## src/rtl/rr_mux_pkg.sv

```systemverilog
// Shared types and helpers for the round-robin registered multiplexer.
// The packet-lock FSM state type is only used when RR_MUX_LOCK_EN is defined.
package rr_mux_pkg;

    // Widest channel count the one-hot decoder supports.
    localparam int RR_MAX_N = 32;

    typedef enum logic {
        SCAN   = 1'b0,
        LOCKED = 1'b1
    } rr_state_e;

    function automatic int unsigned onehot_to_idx(input logic [RR_MAX_N-1:0] oh);
        int unsigned idx;
        idx = 0;
        for (int i = 0; i < RR_MAX_N; i++) begin
            if (oh[i]) begin
                idx = i;
            end
        end
        return idx;
    endfunction

endpackage

```

## src/rtl/rr_mux_arbiter.sv

```systemverilog
// Combinational round-robin arbiter: grants the first requester at or after ptr,
// wrapping around to channel 0.
module rr_arbiter
    import rr_mux_pkg::*;
#(
    parameter  int N   = 4,
    localparam int CHW = (N > 1) ? $clog2(N) : 1
) (
    input  logic [N-1:0]   req,
    input  logic [CHW-1:0] ptr,
    output logic [N-1:0]   gnt_oh,
    output logic [CHW-1:0] gnt_idx,
    output logic           gnt_any
);

    logic                found_s;
    logic [RR_MAX_N-1:0] oh_ext_s;

    // Two passes: upper segment [ptr, N-1] has priority over the wrapped segment [0, ptr-1].
    always_comb begin
        gnt_oh  = '0;
        found_s = 1'b0;
        for (int j = 0; j < N; j++) begin
            if (!found_s && req[j] && (j >= int'(ptr))) begin
                gnt_oh[j] = 1'b1;
                found_s   = 1'b1;
            end else begin
                found_s = found_s;
            end
        end
        for (int j = 0; j < N; j++) begin
            if (!found_s && req[j] && (j < int'(ptr))) begin
                gnt_oh[j] = 1'b1;
                found_s   = 1'b1;
            end else begin
                found_s = found_s;
            end
        end
    end

    // Index of the granted channel, derived from the one-hot grant.
    always_comb begin
        oh_ext_s        = '0;
        oh_ext_s[N-1:0] = gnt_oh;
        gnt_idx         = CHW'(onehot_to_idx(oh_ext_s));
        gnt_any         = |req;
    end

endmodule

```

## src/rtl/rr_mux.sv

```systemverilog
// N-channel, W-bit round-robin multiplexer with one registered output stage.
// Define RR_MUX_LOCK_EN to add the in_last port and hold the grant for a whole packet.
module rr_mux
    import rr_mux_pkg::*;
#(
    parameter  int N   = 4,
    parameter  int W   = 8,
    localparam int CHW = (N > 1) ? $clog2(N) : 1
) (
    input  logic           clk,
    input  logic           rst,
    input  logic [N-1:0]   in_valid,
    input  logic [N*W-1:0] in_data,
`ifdef RR_MUX_LOCK_EN
    input  logic [N-1:0]   in_last,
`endif
    output logic [N-1:0]   in_ready,
    output logic           out_valid,
    output logic [W-1:0]   out_data,
    output logic [CHW-1:0] out_chan,
    input  logic           out_ready
);

    logic           out_valid_q, out_valid_d;
    logic [W-1:0]   out_data_q, out_data_d;
    logic [CHW-1:0] out_chan_q, out_chan_d;
    logic [CHW-1:0] ptr_q, ptr_d;

    logic           load_s;
    logic           xfer_s;
    logic           adv_s;
    logic [N-1:0]   req_s;
    logic [N-1:0]   gnt_oh_s;
    logic [CHW-1:0] gnt_idx_s;
    logic           gnt_any_s;
    logic [W-1:0]   sel_data_s;
    logic [CHW-1:0] ptr_next_s;

`ifdef RR_MUX_LOCK_EN
    rr_state_e      state_q, state_d;
    logic [CHW-1:0] lock_chan_q, lock_chan_d;
    logic [N-1:0]   lock_mask_s;
    logic           last_s;

    // While locked only the owning channel may compete for the grant.
    always_comb begin
        for (int i = 0; i < N; i++) begin
            lock_mask_s[i] = (CHW'(i) == lock_chan_q);
        end
        if (state_q == LOCKED) begin
            req_s = in_valid & lock_mask_s;
        end else begin
            req_s = in_valid;
        end
    end
`else
    // Every beat is arbitrated on its own.
    always_comb begin
        req_s = in_valid;
    end
`endif

    rr_arbiter #(.N(N)) u_arb (
        .req     (req_s),
        .ptr     (ptr_q),
        .gnt_oh  (gnt_oh_s),
        .gnt_idx (gnt_idx_s),
        .gnt_any (gnt_any_s)
    );

    // Handshake: the output register can take a beat when empty or draining; nothing is accepted under reset.
    always_comb begin
        load_s   = ~out_valid_q | out_ready;
        xfer_s   = load_s & gnt_any_s & ~rst;
        in_ready = xfer_s ? gnt_oh_s : '0;
        sel_data_s = '0;
        for (int i = 0; i < N; i++) begin
            if (gnt_oh_s[i]) begin
                sel_data_s = in_data[i*W +: W];
            end else begin
                sel_data_s = sel_data_s;
            end
        end
        if (gnt_idx_s == CHW'(N - 1)) begin
            ptr_next_s = '0;
        end else begin
            ptr_next_s = gnt_idx_s + CHW'(1);
        end
    end

`ifdef RR_MUX_LOCK_EN
    // Packet-lock FSM: a non-last beat pins the grant; the last beat releases it and advances ptr.
    always_comb begin
        state_d     = state_q;
        lock_chan_d = lock_chan_q;
        adv_s       = 1'b0;
        last_s      = |(in_last & gnt_oh_s);
        case (state_q)
            SCAN: begin
                if (xfer_s && !last_s) begin
                    state_d     = LOCKED;
                    lock_chan_d = gnt_idx_s;
                end else begin
                    adv_s = xfer_s;
                end
            end
            LOCKED: begin
                if (xfer_s && last_s) begin
                    state_d = SCAN;
                    adv_s   = 1'b1;
                end else begin
                    state_d = LOCKED;
                end
            end
            default: begin
                state_d = SCAN;
            end
        endcase
    end

    // FSM state register.
    always_ff @(posedge clk or posedge rst) begin
        if (rst) begin
            state_q     <= SCAN;
            lock_chan_q <= '0;
        end else begin
            state_q     <= state_d;
            lock_chan_q <= lock_chan_d;
        end
    end
`else
    // Without packet lock every transfer advances the pointer.
    always_comb begin
        adv_s = xfer_s;
    end
`endif

    // Output register and pointer next-state; a drain with nothing to load empties the register.
    always_comb begin
        out_valid_d = out_valid_q;
        out_data_d  = out_data_q;
        out_chan_d  = out_chan_q;
        if (xfer_s) begin
            out_valid_d = 1'b1;
            out_data_d  = sel_data_s;
            out_chan_d  = gnt_idx_s;
        end else if (out_ready) begin
            out_valid_d = 1'b0;
        end else begin
            out_valid_d = out_valid_q;
        end
        if (adv_s) begin
            ptr_d = ptr_next_s;
        end else begin
            ptr_d = ptr_q;
        end
    end

    // Output stage and round-robin pointer registers.
    always_ff @(posedge clk or posedge rst) begin
        if (rst) begin
            out_valid_q <= 1'b0;
            out_data_q  <= '0;
            out_chan_q  <= '0;
            ptr_q       <= '0;
        end else begin
            out_valid_q <= out_valid_d;
            out_data_q  <= out_data_d;
            out_chan_q  <= out_chan_d;
            ptr_q       <= ptr_d;
        end
    end

    assign out_valid = out_valid_q;
    assign out_data  = out_data_q;
    assign out_chan  = out_chan_q;

endmodule

```

## config.mk

```make
export PLATFORM = ihp-sg13g2
export DESIGN_NAME = rr_mux
export DESIGN_NICKNAME = d
export VERILOG_FILES = /design/src/rtl/rr_mux_pkg.sv /design/src/rtl/rr_mux_arbiter.sv /design/src/rtl/rr_mux.sv
export SDC_FILE = /design/constraint.sdc
export NUM_CORES = 1
export LEC_CHECK = 0
export BUFFER_PORTS_ARGS = -buffer_cell sg13g2_buf_2
export CAP_MARGIN = 0
export CORE_MARGIN = 24
export CORE_UTILIZATION = 43
export CTS_BUF_LIST = sg13g2_buf_4 sg13g2_buf_8
export CTS_CLUSTER_DIAMETER = 30
export DETAILED_ROUTE_END_ITERATION = 12
export HOLD_SLACK_MARGIN = 0.02
export PLACE_DENSITY = 0.8
export SETUP_SLACK_MARGIN = 0.4
export SLEW_MARGIN = 20
export SYNTH_ARGS = -nofsm -noshare
export SYNTH_HDL_FRONTEND = slang
export SYNTH_HIERARCHICAL = 1
export SYNTH_SLANG_ARGS = --single-unit
```

## constraint.sdc

```tcl
create_clock -name clk -period 3.6 [get_ports clk]
set_input_delay 0.18 -clock clk [delete_from_list [all_inputs] [get_ports clk]]
set_output_delay 0.18 -clock clk [all_outputs]
set_load 0.05 [all_outputs]
```

==> impl_results.md, run 1 <==
* CTS H-tree lvls at 1
* HPWL after detailed placement at 4277 um
* Via count normalized by instance count at 5.891
* Core region area at 3977 um^2
* Top post-synthesis cells by area: dfrbpq_1 34%, a21oi_1 13%, o21ai_1 6.8%
* IR drop worst, VDD at 2.221 mV
* Power density over the cells at 277.0 nW/um^2
* Critical path, cell by cell: buf_1 > nand2_1 > nand2_1 > a221oi_1 > buf_1 > buf_1 > and2_1 > buf_2
* Fraction of final layout cells with drive strength greater than 1 at 32.64%
* Syn Area/Cell at 13.95 um^2
* Power Total at 0.6293 mW
* Metal3 capacity usage during global routing at 7.457%
* Outcome: finished, final reports clean
* Flops & latches, synth at 13
* Number of nets at the end of the flow at 233
* Fraction of post-synthesis cell area in the top cell type by area at 34.08%
* Count of pins over their slew limit at 0
* Tap cells at 0
* Cell count after synthesis at 134
* Number of setup violations in the final report at 0
* Crit share post-route at 47.56%
* Post-cts hold buffer count at 0
* Filler cells at 242
* Cell seen most often among critical-path stages: buf_1
* Metal2 WL at 2727 um
* Die Area at 12980 um^2
* Worst Clk Skew at 0.001384 ns
* TritonCTS Buffers at 3
* Wire length reported by the detailed router at 4945 um
* MaxCap Viol Count at 0
* Highest-utilization routing layer at the global route stage: Metal2
* Detailed-route via count at 1137
* TritonCTS clock tree: done
* Standby leakage power at 117.9 nW
* CTS resizes at 0
* Number of routed nets with antenna violations at 0
* Global placement routability congestion at 0.5400
* Post-synthesis cell type count at 21
* Crit start category: flip-flop
* First-pass GRT wire length at 7077 um
* Antenna violations before repair at 0
* Max_slew headroom at 88.56%
* Inserted Diodes at 0
* Metal3 WL at 1968 um
* Master of the slowest instance on the critical path: dfrbpq_1
* Growth of design area from synthesis to finish at 21.55%
* Number of detailed-route iterations in the first pass at 4
* Class of the most critical hold timing path: input port to flip-flop
* Max stage delay on crit path at 0.24 ns
* Total grt overflow at 0
* Number of global-route vias before repair at 1083
* Top cell types by occurrence after synthesis: 27 x a21oi_1, 14 x inv_1, 14 x o21ai_1
* GR Layer Usage Metal2 at 14.14%
* Number of max-fanout violations in the final report at 0
* Worst-margin pin slew at 0.2869 ns
* Summed area of non-filler cells in the final layout at 2272 um^2
* Clock latency on the worst-skew pair at 0.18 ns
* Clock transition at the register clock pins on the worst setup and hold paths after CTS at 0.05 ns
* Count of pins on the block boundary at 54
* Instance area at placement at 2223 um^2
* Pin count of the biggest net entering global routing at 9
* Final worst setup slack at 1.888 ns
* Startpoint-to-endpoint class of the critical path: flip-flop to primary output
* Bufs and invs on worst path at 4
* Wire length on Metal4 at 250 um
* Cell taking the most area after synthesis: dfrbpq_1
* Effective utilization at floorplan at 46.99%
* Count of warnings emitted by yosys at 4
* Critical path fanouts, max at 8
* Horizontal die dimension at 113.9 um
* Post-synthesis net count at 173
* Fraction of Metal4 tracks used by global routing at 0%
* Setup TNS after final layout at 0 ns
* Achievable Freq at 0.5840 GHz
* Count of buffers added by post-CTS timing repair for setup at 0
* Floorplan row count at 16
* Average routed wire per standard cell at 25.62 um
* Port Buffer Count at 53
* Unrepaired setup endpoints after global routing: no
* DRC viols at 0
* Critical Path Sink Type: primary output
* Cell area after synthesis at 1869 um^2
* Sequential fraction of the synthesis area at 34.08%
* Clock sinks at 13
* Final hold violations at 0
* Crit path time final at 1.712 ns
* Total routing resource utilization after global routing at 5.195%
* Data arrival time of the worst path at 1.53 ns
* Drt initial violations at 137
* Overall die height at 113.9 um
* Deepest clock path buffer count at 2
* CP top delay family: buffers and inverters
* Buffer type at the clock tree root: buf_4
* Library cell with the highest instance count after synthesis: a21oi_1
* Main synth FF type: dfrbpq_1
* Required time reported for the critical path endpoint at 3.42 ns
* Pre-CTS setup slack at 2.099 ns
report_power, final:
part | switching (mW) | total (mW) | internal [mW]
clock | 0.0297 | 0.0613 | 0.0315
combinational | 0.185 | 0.288 | 0.103
sequential | 0.0227 | 0.280 | 0.258
total | 0.237 | 0.629 | 0.392
kinds of logic (layout without fill, tap and decap cells):
group / Yosys count / in the layout / synth area share (%)
AOI/OAI and AO/OA: 54 / 54 / 28.44
and+or+nand+nor: 42 / 42 / 20.00
buffers and inverters: 22 / 81 / 14.76
DFF: 13 / 13 / 34.08
muxes: 2 / 2 / 1.942
xor gates and xnor gates: 1 / 1 / 0.7768
per-layer routing:
layer   vias up  share of wire (%)
Metal1      586                  -
Metal2      494                 55
Metal3       57                 40
Metal4        0                5.1
Metal5        -                  0
metrics by stage:
step | hold slack, ns | utilization, % | instances
5_1_grt | 0.2146 | 57.12 | 193
3_5_place_dp | 0.2926 | 55.89 | 189
6_report | 0.2101 | 57.12 | 193
3_3_place_gp | 0.2889 | 55.89 | 189
4_1_cts | 0.2050 | 57.12 | 193
2_1_floorplan | 0.3161 | - | 134
worst register-to-register path, stage delays in order (launching register included):
cell	delay [ns]
dfrbpq_1	0.24
buf_1	0.15
nand2_1	0.08
nand2_1	0.07
a221oi_1	0.18
buf_1	0.19
buf_1	0.18
a21oi_1	0.10
o21ai_1	0.06
a22oi_1	0.08
a21oi_1	0.08
path summary, 6_finish.rpt:
path                        startpoint          end  slack, ns  cells past startpoint
max in group asynchronous          rst  out_data[4]       2.98                      3
hold reg to reg            out_data[6]  out_data[6]       0.30                      2
setup reg to reg              ptr_q[1]  out_data[2]       2.05                     10
min in group asynchronous          rst    out_valid       0.33                      2
setup / recovery              ptr_q[1]  in_ready[1]       1.89                      8
hold / removal             in_data[30]  out_data[6]       0.21                      3
area by class of cell:
class	instances	area, um^2	share of cell area [%]
Clock inverter	1	5.443	0.2396
Sequential cell	13	636.9	28.04
Inverter	14	76.20	3.355
Timing Repair Buffer	63	553.4	24.36
Clock buffer	3	43.55	1.917
Multi-Input combinational cell	99	956.2	42.09
layout by cell type, fill, tap and decap left out:
master,instances
buf_4,3
nand2_1,13
a21oi_1,27
buf_1,10
and2_1,6
nor2b_2,2
inv_1,15
dfrbpq_1,13
a21oi_2,1
nand2b_2,4
nor2_1,11
o21ai_1,14
or3_1,2
a221oi_1,4
buf_2,53
nor2b_1,3
xnor2_1,1
mux2_1,2
a22oi_1,8
nand2b_1,1
registers in the layout (all words and copies together), names as in the netlist:
name and cells:
out_valid 1, ptr_q 2, out_chan 2, out_data 8
Note: power is estimated with default switching activity, not from simulation.
==> run 2: changes to the inputs <==
==> constraint.sdc (replaced) <==
create_clock -name clk -period 1.65 [get_ports clk]
set_input_delay 0.0825 -clock clk [delete_from_list [all_inputs] [get_ports clk]]
set_output_delay 0.0825 -clock clk [all_outputs]
set_load 0.05 [all_outputs]
==> run 2 against run 1 <==
Clock skew rose by 0.0016 ns. Utilization rose by 4.4 points. Total power rose by 130%. Routed wire length rose by 4.5%. Via count rose by 0.88%. Highest routed layer unchanged.
==> impl_results.md, run 2 (synthesis gave the netlist of run 1 again) <==
* Number of setup violations in the final report at 0 (unchanged)
* IR drop worst, VDD at 5.982 mV (+170%)
* Crit share post-route at 72.73%
* Worst hold start: out_ready
* Drt initial violations at 113 (-18%)
* Number of nets at the end of the flow at 242 (+3.9%)
* Total grt overflow at 0 (unchanged)
* Floorplan row count at 16 (unchanged)
* First-pass GRT wire length at 7495 um (+5.9%)
* Max_slew headroom at 88.63% (about the same)
* Number of global-route vias before repair at 1129 (+4.2%)
* Achievable Freq at 0.8333 GHz
* Total routing resource utilization after global routing at 5.389% (+0.19 points)
* Pin count of the biggest net entering global routing at 9 (unchanged)
* Critical path, cell by cell: buf_2 > nand2b_2 > a21oi_2 > nor2_2 > buf_2 > buf_1 > a21oi_1 > a22oi_1 > a21oi_1
* CTS H-tree lvls at 1 (unchanged)
* Count of pins over their slew limit at 0 (unchanged)
* Worst-margin pin slew at 0.2850 ns (-0.001931 ns)
* Number of cells on the worst hold path at 3 (unchanged)
* Fraction of final layout cells with drive strength greater than 1 at 40.10% (+7.5 points)
* Worst-case hold path end point: out_valid
* Effective utilization at floorplan at 46.99% (unchanged)
* Startpoint-to-endpoint class of the critical path: flip-flop to flip-flop
* Global placement routability congestion at 0.5426 (+0.48%)
* Die Area at 12980 um^2 (unchanged)
* Class of the most critical hold timing path: input port to flip-flop
* Number of instances in the placed design at 191 (+1.1%)
* TritonCTS Buffers at 3 (unchanged)
* Clock latency on the worst-skew pair at 0.18 ns (about the same)
* Bufs and invs on worst path at 3 (-1)
* Inserted Diodes at 0 (unchanged)
* Clock sinks at 13 (unchanged)
* Max stage delay on crit path at 0.22 ns (-0.02 ns)
* Worst Clk Skew at 0.003011 ns (+0.001627 ns)
* Buffer type at the clock tree root: buf_4
* HPWL after detailed placement at 4437 um (+3.7%)
* Leading cell type in the layout, fill and taps excluded: buf_2
* Count of pins on the block boundary at 54 (unchanged)
* Final hold violations at 0 (unchanged)
* Length in cells of the worst reg-to-reg path at 9 (-1)
* CP top delay family: buffers and inverters
* Horizontal die dimension at 113.9 um (unchanged)
* Crit path time final at 1.200 ns
* Number of max-fanout violations in the final report at 0 (unchanged)
* Wire length reported by the detailed router at 5169 um (+4.5%)
* Critical path fanouts, max at 7 (-1)
* Port Buffer Count at 53 (unchanged)
* Data arrival time of the worst path at 1.26 ns (-0.27 ns)
* Critical path startpoint: ptr_q[1]
* Master of the slowest instance on the critical path: dfrbpq_2
* Destination of the worst register-to-register timing path: out_data[0]
* Antenna violations before repair at 0 (unchanged)
* Tap cells at 0 (unchanged)
* Growth of design area from synthesis to finish at 30.87%
* Average routed wire per standard cell at 25.59 um (-0.13%)
* DRC viols at 0 (unchanged)
* Number of routed nets with antenna violations at 0 (unchanged)
* MaxCap Viol Count at 0 (unchanged)
* Unrepaired setup endpoints after global routing: yes
* Reg2reg start: ptr_q[1]
* Power density over the cells at 601.2 nW/um^2 (+120%)
* Overall die height at 113.9 um (unchanged)
* TritonCTS clock tree: done
* Standby leakage power at 112.3 nW (-4.7%)
* Non-filler cells, final at 202 (+4.7%)
* Critical Path Sink Type: flip-flop
* Detailed-route via count at 1147 (+0.88%)
* Clock transition at the register clock pins on the worst setup and hold paths after CTS at 0.05 ns (about the same)
* Crit start category: flip-flop
* Worst setup slack for register-to-register paths at 0.45 ns (-1.60 ns)
* Total number of cells along the worst setup path at 9 (+1)
* Deepest clock path buffer count at 2 (unchanged)
* Via count normalized by instance count at 5.678 (-3.6%)
* Setup TNS after final layout at 0 ns (unchanged)
* Most used cells in the layout excluding fill and tap cells: 56 x buf_2, 24 x a21oi_1, 14 x o21ai_1, 14 x inv_1
* Number of detailed-route iterations in the first pass at 4 (unchanged)
* Outcome: finished, final reports clean
* Post-cts hold buffer count at 0 (unchanged)
* Core region area at 3977 um^2 (unchanged)
* Flip-flop count of the largest register, all copies and words added at 8 (unchanged)
* Required time reported for the critical path endpoint at 1.71 ns (-1.71 ns)
run 2: worst max-delay path by stage:
stage                        endpoint  slack, ns
after global routing      out_data[7]       0.37
after detailed placement  out_data[4]       0.25
after CTS                 out_data[0]       0.41
after global placement    out_data[2]       0.35
final                     out_data[0]       0.45
after floorplan           out_data[2]       0.40
run 2: layout make-up:
class / instances / area, um^2
clock inverter: 1 / 5.443
clock buffer: 3 / 43.55
inverter: 14 / 78.02
sequential: 13 / 640.5
fill: 219 / 1531
multi-input combinational: 99 / 983.4
timing repair buffer: 72 / 694.9
run 2: repair_timing:
item	in CTS	in global routing
gates resized for setup	12	11
setup buffers	3	4
pin swaps	3	6
endpoints found under the setup margin	12	12
gates cloned	0	0
run 2: worst min-delay path, delay by kind of cell:
family | cells | cell delay (ns)
buffers and inverters | 1 | 0.05
AND/OR/NAND/NOR | 2 | 0.13
run 2: metrics by stage:
stage / utilization (%) / hold slack [ns] / instance area (um^2) / worst slack, ns / total power, mW
floorplan: - / 0.2194 / 1869 / 0.4020 / 1.138
global placement: 56.25 / 0.2908 / 2237 / 0.3485 / 1.229
detailed placement: 56.25 / 0.2923 / 2237 / 0.2547 / 1.255
CTS: 59.58 / 0.1309 / 2370 / 0.4061 / 1.435
global route: 61.50 / 0.1465 / 2446 / 0.3691 / 1.550
finish: 61.50 / 0.1325 / 2446 / 0.4500 / 1.470
run 2: report_power, final:
part,switching (mW),total [mW],internal [mW]
Sequential,0.0481,0.614,0.566
Clock,0.0659,0.135,0.0689
Combinational,0.434,0.722,0.288
run 2: routing by layer:
layer	vias to the layer above	track usage, %	wire, um
Metal1	605	-	-
Metal2	503	15.00	2976
Metal3	39	7.485	2004
Metal4	0	0	188
Metal5	-	0	0
==> run 3: changes to the inputs <==
==> constraint.sdc (replaced) <==
create_clock -name clk -period 1.12 [get_ports clk]
set_input_delay 0.056 -clock clk [delete_from_list [all_inputs] [get_ports clk]]
set_output_delay 0.056 -clock clk [all_outputs]
set_load 0.05 [all_outputs]
==> run 3 against run 2 <==
The run now ends with negative setup slack unresolved. Sequential power rose by 49%. Register-to-register slack worse by 0.48 ns. Combinational power increased by 68%. Setup slack got worse by 0.48 ns. Total power up 58%. Non-clock buffer count up 13. Cell count increased by 6.4%. First-iteration DRC count rose by 22%. Die area unchanged. Clock skew decreased by 0.0013 ns. Count of clock-buffer cells in the layout is the same. Largest power group unchanged.
==> impl_results.md, run 3 (synthesis gave the netlist of run 1 again) <==
* Max_slew headroom at 91.09% (+2.5 points)
* Worst Clk Skew at 0.001743 ns (-0.001268 ns)
* Crit share post-route at 102.9% (+30 points)
* Port Buffer Count at 53 (unchanged)
* Metal2 WL at 3033 um (+1.9%)
* Deepest clock path buffer count at 2 (unchanged)
* Util after Layout at 67.24% (+5.7 points)
* Non-filler cells, final at 215 (+6.4%)
* Detailed-route via count at 1279 (+12%)
* Final hold violations at 0 (unchanged)
* Average routed wire per standard cell at 25.87 um (+1.1%)
* TritonCTS Buffers at 3 (unchanged)
* IR drop worst, VDD at 5.119 mV (-14%)
* Inserted Diodes at 0 (unchanged)
* Number of routed nets with antenna violations at 0 (unchanged)
* Overall die height at 113.9 um (unchanged)
* Standby leakage power at 102.0 nW (-9.2%)
* Number of max-fanout violations in the final report at 0 (unchanged)
* Count of pins over their slew limit at 0 (unchanged)
* Achievable Freq at 0.8673 GHz (+4.1%)
* Metal3 WL at 2243 um (+12%)
* Area occupied by registers at 642.3 um^2 (+0.28%)
* CTS H-tree lvls at 1 (unchanged)
* Clock sinks at 13 (unchanged)
* Effective utilization at floorplan at 46.99% (unchanged)
* Via count normalized by instance count at 5.949 (+4.8%)
* Horizontal die dimension at 113.9 um (unchanged)
* Antenna violations before repair at 0 (unchanged)
* Number of detailed-route iterations in the first pass at 4 (unchanged)
* Final worst setup slack at -0.03296 ns (-0.4829 ns)
* Clock latency on the worst-skew pair at 0.17 ns (about the same)
* Critical Path Sink Type: flip-flop
* Global placement routability congestion at 0.5439 (+0.24%)
* Growth of design area from synthesis to finish at 43.11%
* Wire length reported by the detailed router at 5562 um (+7.6%)
* MaxCap Viol Count at 0 (unchanged)
* Startpoint-to-endpoint class of the critical path: flip-flop to flip-flop
* Multi-input gate area at 1034 um^2 (+5.2%)
* Fraction of final layout cells with drive strength greater than 1 at 46.98% (+6.9 points)
* Clock transition at the register clock pins on the worst setup and hold paths after CTS at 0.05 ns (about the same)
* Number of global-route vias before repair at 1279 (+13%)
* Critical path startpoint: ptr_q[0]
* TritonCTS clock tree: done
* Data arrival time of the worst path at 1.21 ns (-0.05 ns)
* Core region area at 3977 um^2 (unchanged)
* Final-layout worst hold slack at 0.09541 ns (-0.03713 ns)
* Number of setup violations in the final report at 8 (+8)
* First-pass GRT wire length at 8380 um (+12%)
* Die Area at 12980 um^2 (unchanged)
* Wire length on Metal4 at 285 um (+52%)
* Post-cts hold buffer count at 0 (unchanged)
* Drt initial violations at 138 (+22%)
* Crit path time final at 1.153 ns (-0.04705 ns)
* Number of instances in the placed design at 197 (+3.1%)
* Most used cells in the layout excluding fill and tap cells: 59 x buf_2, 18 x a21oi_1, 17 x buf_1
* Total grt overflow at 0 (unchanged)
* Outcome: finished with violations
* HPWL after detailed placement at 4472 um (+0.79%)
* Reg2reg start: ptr_q[0]
* Total routing resource utilization after global routing at 5.913% (+0.52 points)
* Leading cell type in the layout, fill and taps excluded: buf_2
* DRC viols at 0 (unchanged)
* Count of pins on the block boundary at 54 (unchanged)
* Failing checks: negative setup slack
* Worst-margin pin slew at 0.2235 ns (-0.06153 ns)
* Class of the most critical hold timing path: input port to flip-flop
* Power density over the cells at 869.1 nW/um^2 (+45%)
* Crit start category: flip-flop
* Pin count of the biggest net entering global routing at 9 (unchanged)
* Worst hold start: out_ready
* Floorplan row count at 16 (unchanged)
* Tap cells at 0 (unchanged)
* Highest routed metal layer: Metal4
* Unrepaired setup endpoints after global routing: yes
* Flip-flop count of the largest register, all copies and words added at 8 (unchanged)
* Buffer type at the clock tree root: buf_4
* Setup TNS after final layout at -0.1327 ns (-0.1327 ns)
* Critical path fanouts, max at 8 (+1)
* Required time reported for the critical path endpoint at 1.18 ns (-0.53 ns)
* Filler cells at 215 (-1.8%)
* Number of nets at the end of the flow at 255 (+5.4%)
run 3: changes by cell type in the layout (fill, tap and decap cells not counted), sizes merged:
cell / delta
buf: +13
run 3: metrics by stage:
stage	setup WS (ns)	area, um^2	power, mW
floorplan	-0.07139	1923	1.717
global placement	0.03573	2377	1.905
detailed placement	-0.007919	2377	1.947
CTS	-0.006573	2604	2.259
global route	-0.1097	2674	2.451
finish	-0.03296	2674	2.324
run 3: report_power, final:
| part | internal, mW | switching, mW |
|---|---|---|
| sequential | 0.835 | 0.0800 |
| clock | 0.101 | 0.0971 |
| combinational | 0.522 | 0.688 |
run 3: worst paths after layout:
path,to,slack (ns),depth (start not counted)
max,out_data[3],-0.03,9
min,out_valid,0.1,3
max reg2reg,out_data[3],-0.03,9
min reg2reg,out_valid,0.31,2
max in group asynchronous,out_data[7],0.62,3
min in group asynchronous,ptr_q[1],0.20,2
run 3: routing by layer:
| layer | up-vias | GRT usage [%] |
|---|---|---|
| Metal2 | 586 | 15.89 |
| Metal4 | 0 | 0.1114 |
| Metal5 | - | 0 |
| Metal3 | 61 | 8.563 |
| Metal1 | 632 | - |
run 3: final cells by class:
| cell class | instances | area share (%) |
|---|---|---|
| clock inverters | 1 | 0.2035 |
| repair buffers | 85 | 32.56 |
| multi-input cells | 99 | 38.67 |
| clock buffers | 3 | 1.628 |
| inverters | 14 | 2.917 |
| flip-flops and latches | 13 | 24.02 |
run 3: what timing repair did:
action,in CTS,in global routing
pin swaps,16,15
setup buffers,10,4
endpoints found under the setup margin,16,16
endpoints found under the hold margin,0,0
resized for setup,16,11
run 3: critical path, cell delays in order, from the launching register on:
cell,delay [ns]
dfrbpq_2,0.22
nor2b_1,0.08
o21ai_1,0.14
a21oi_2,0.10
buf_2,0.10
buf_8,0.09
a21oi_2,0.06
o21ai_1,0.06
a22oi_1,0.11
a21oi_1,0.08
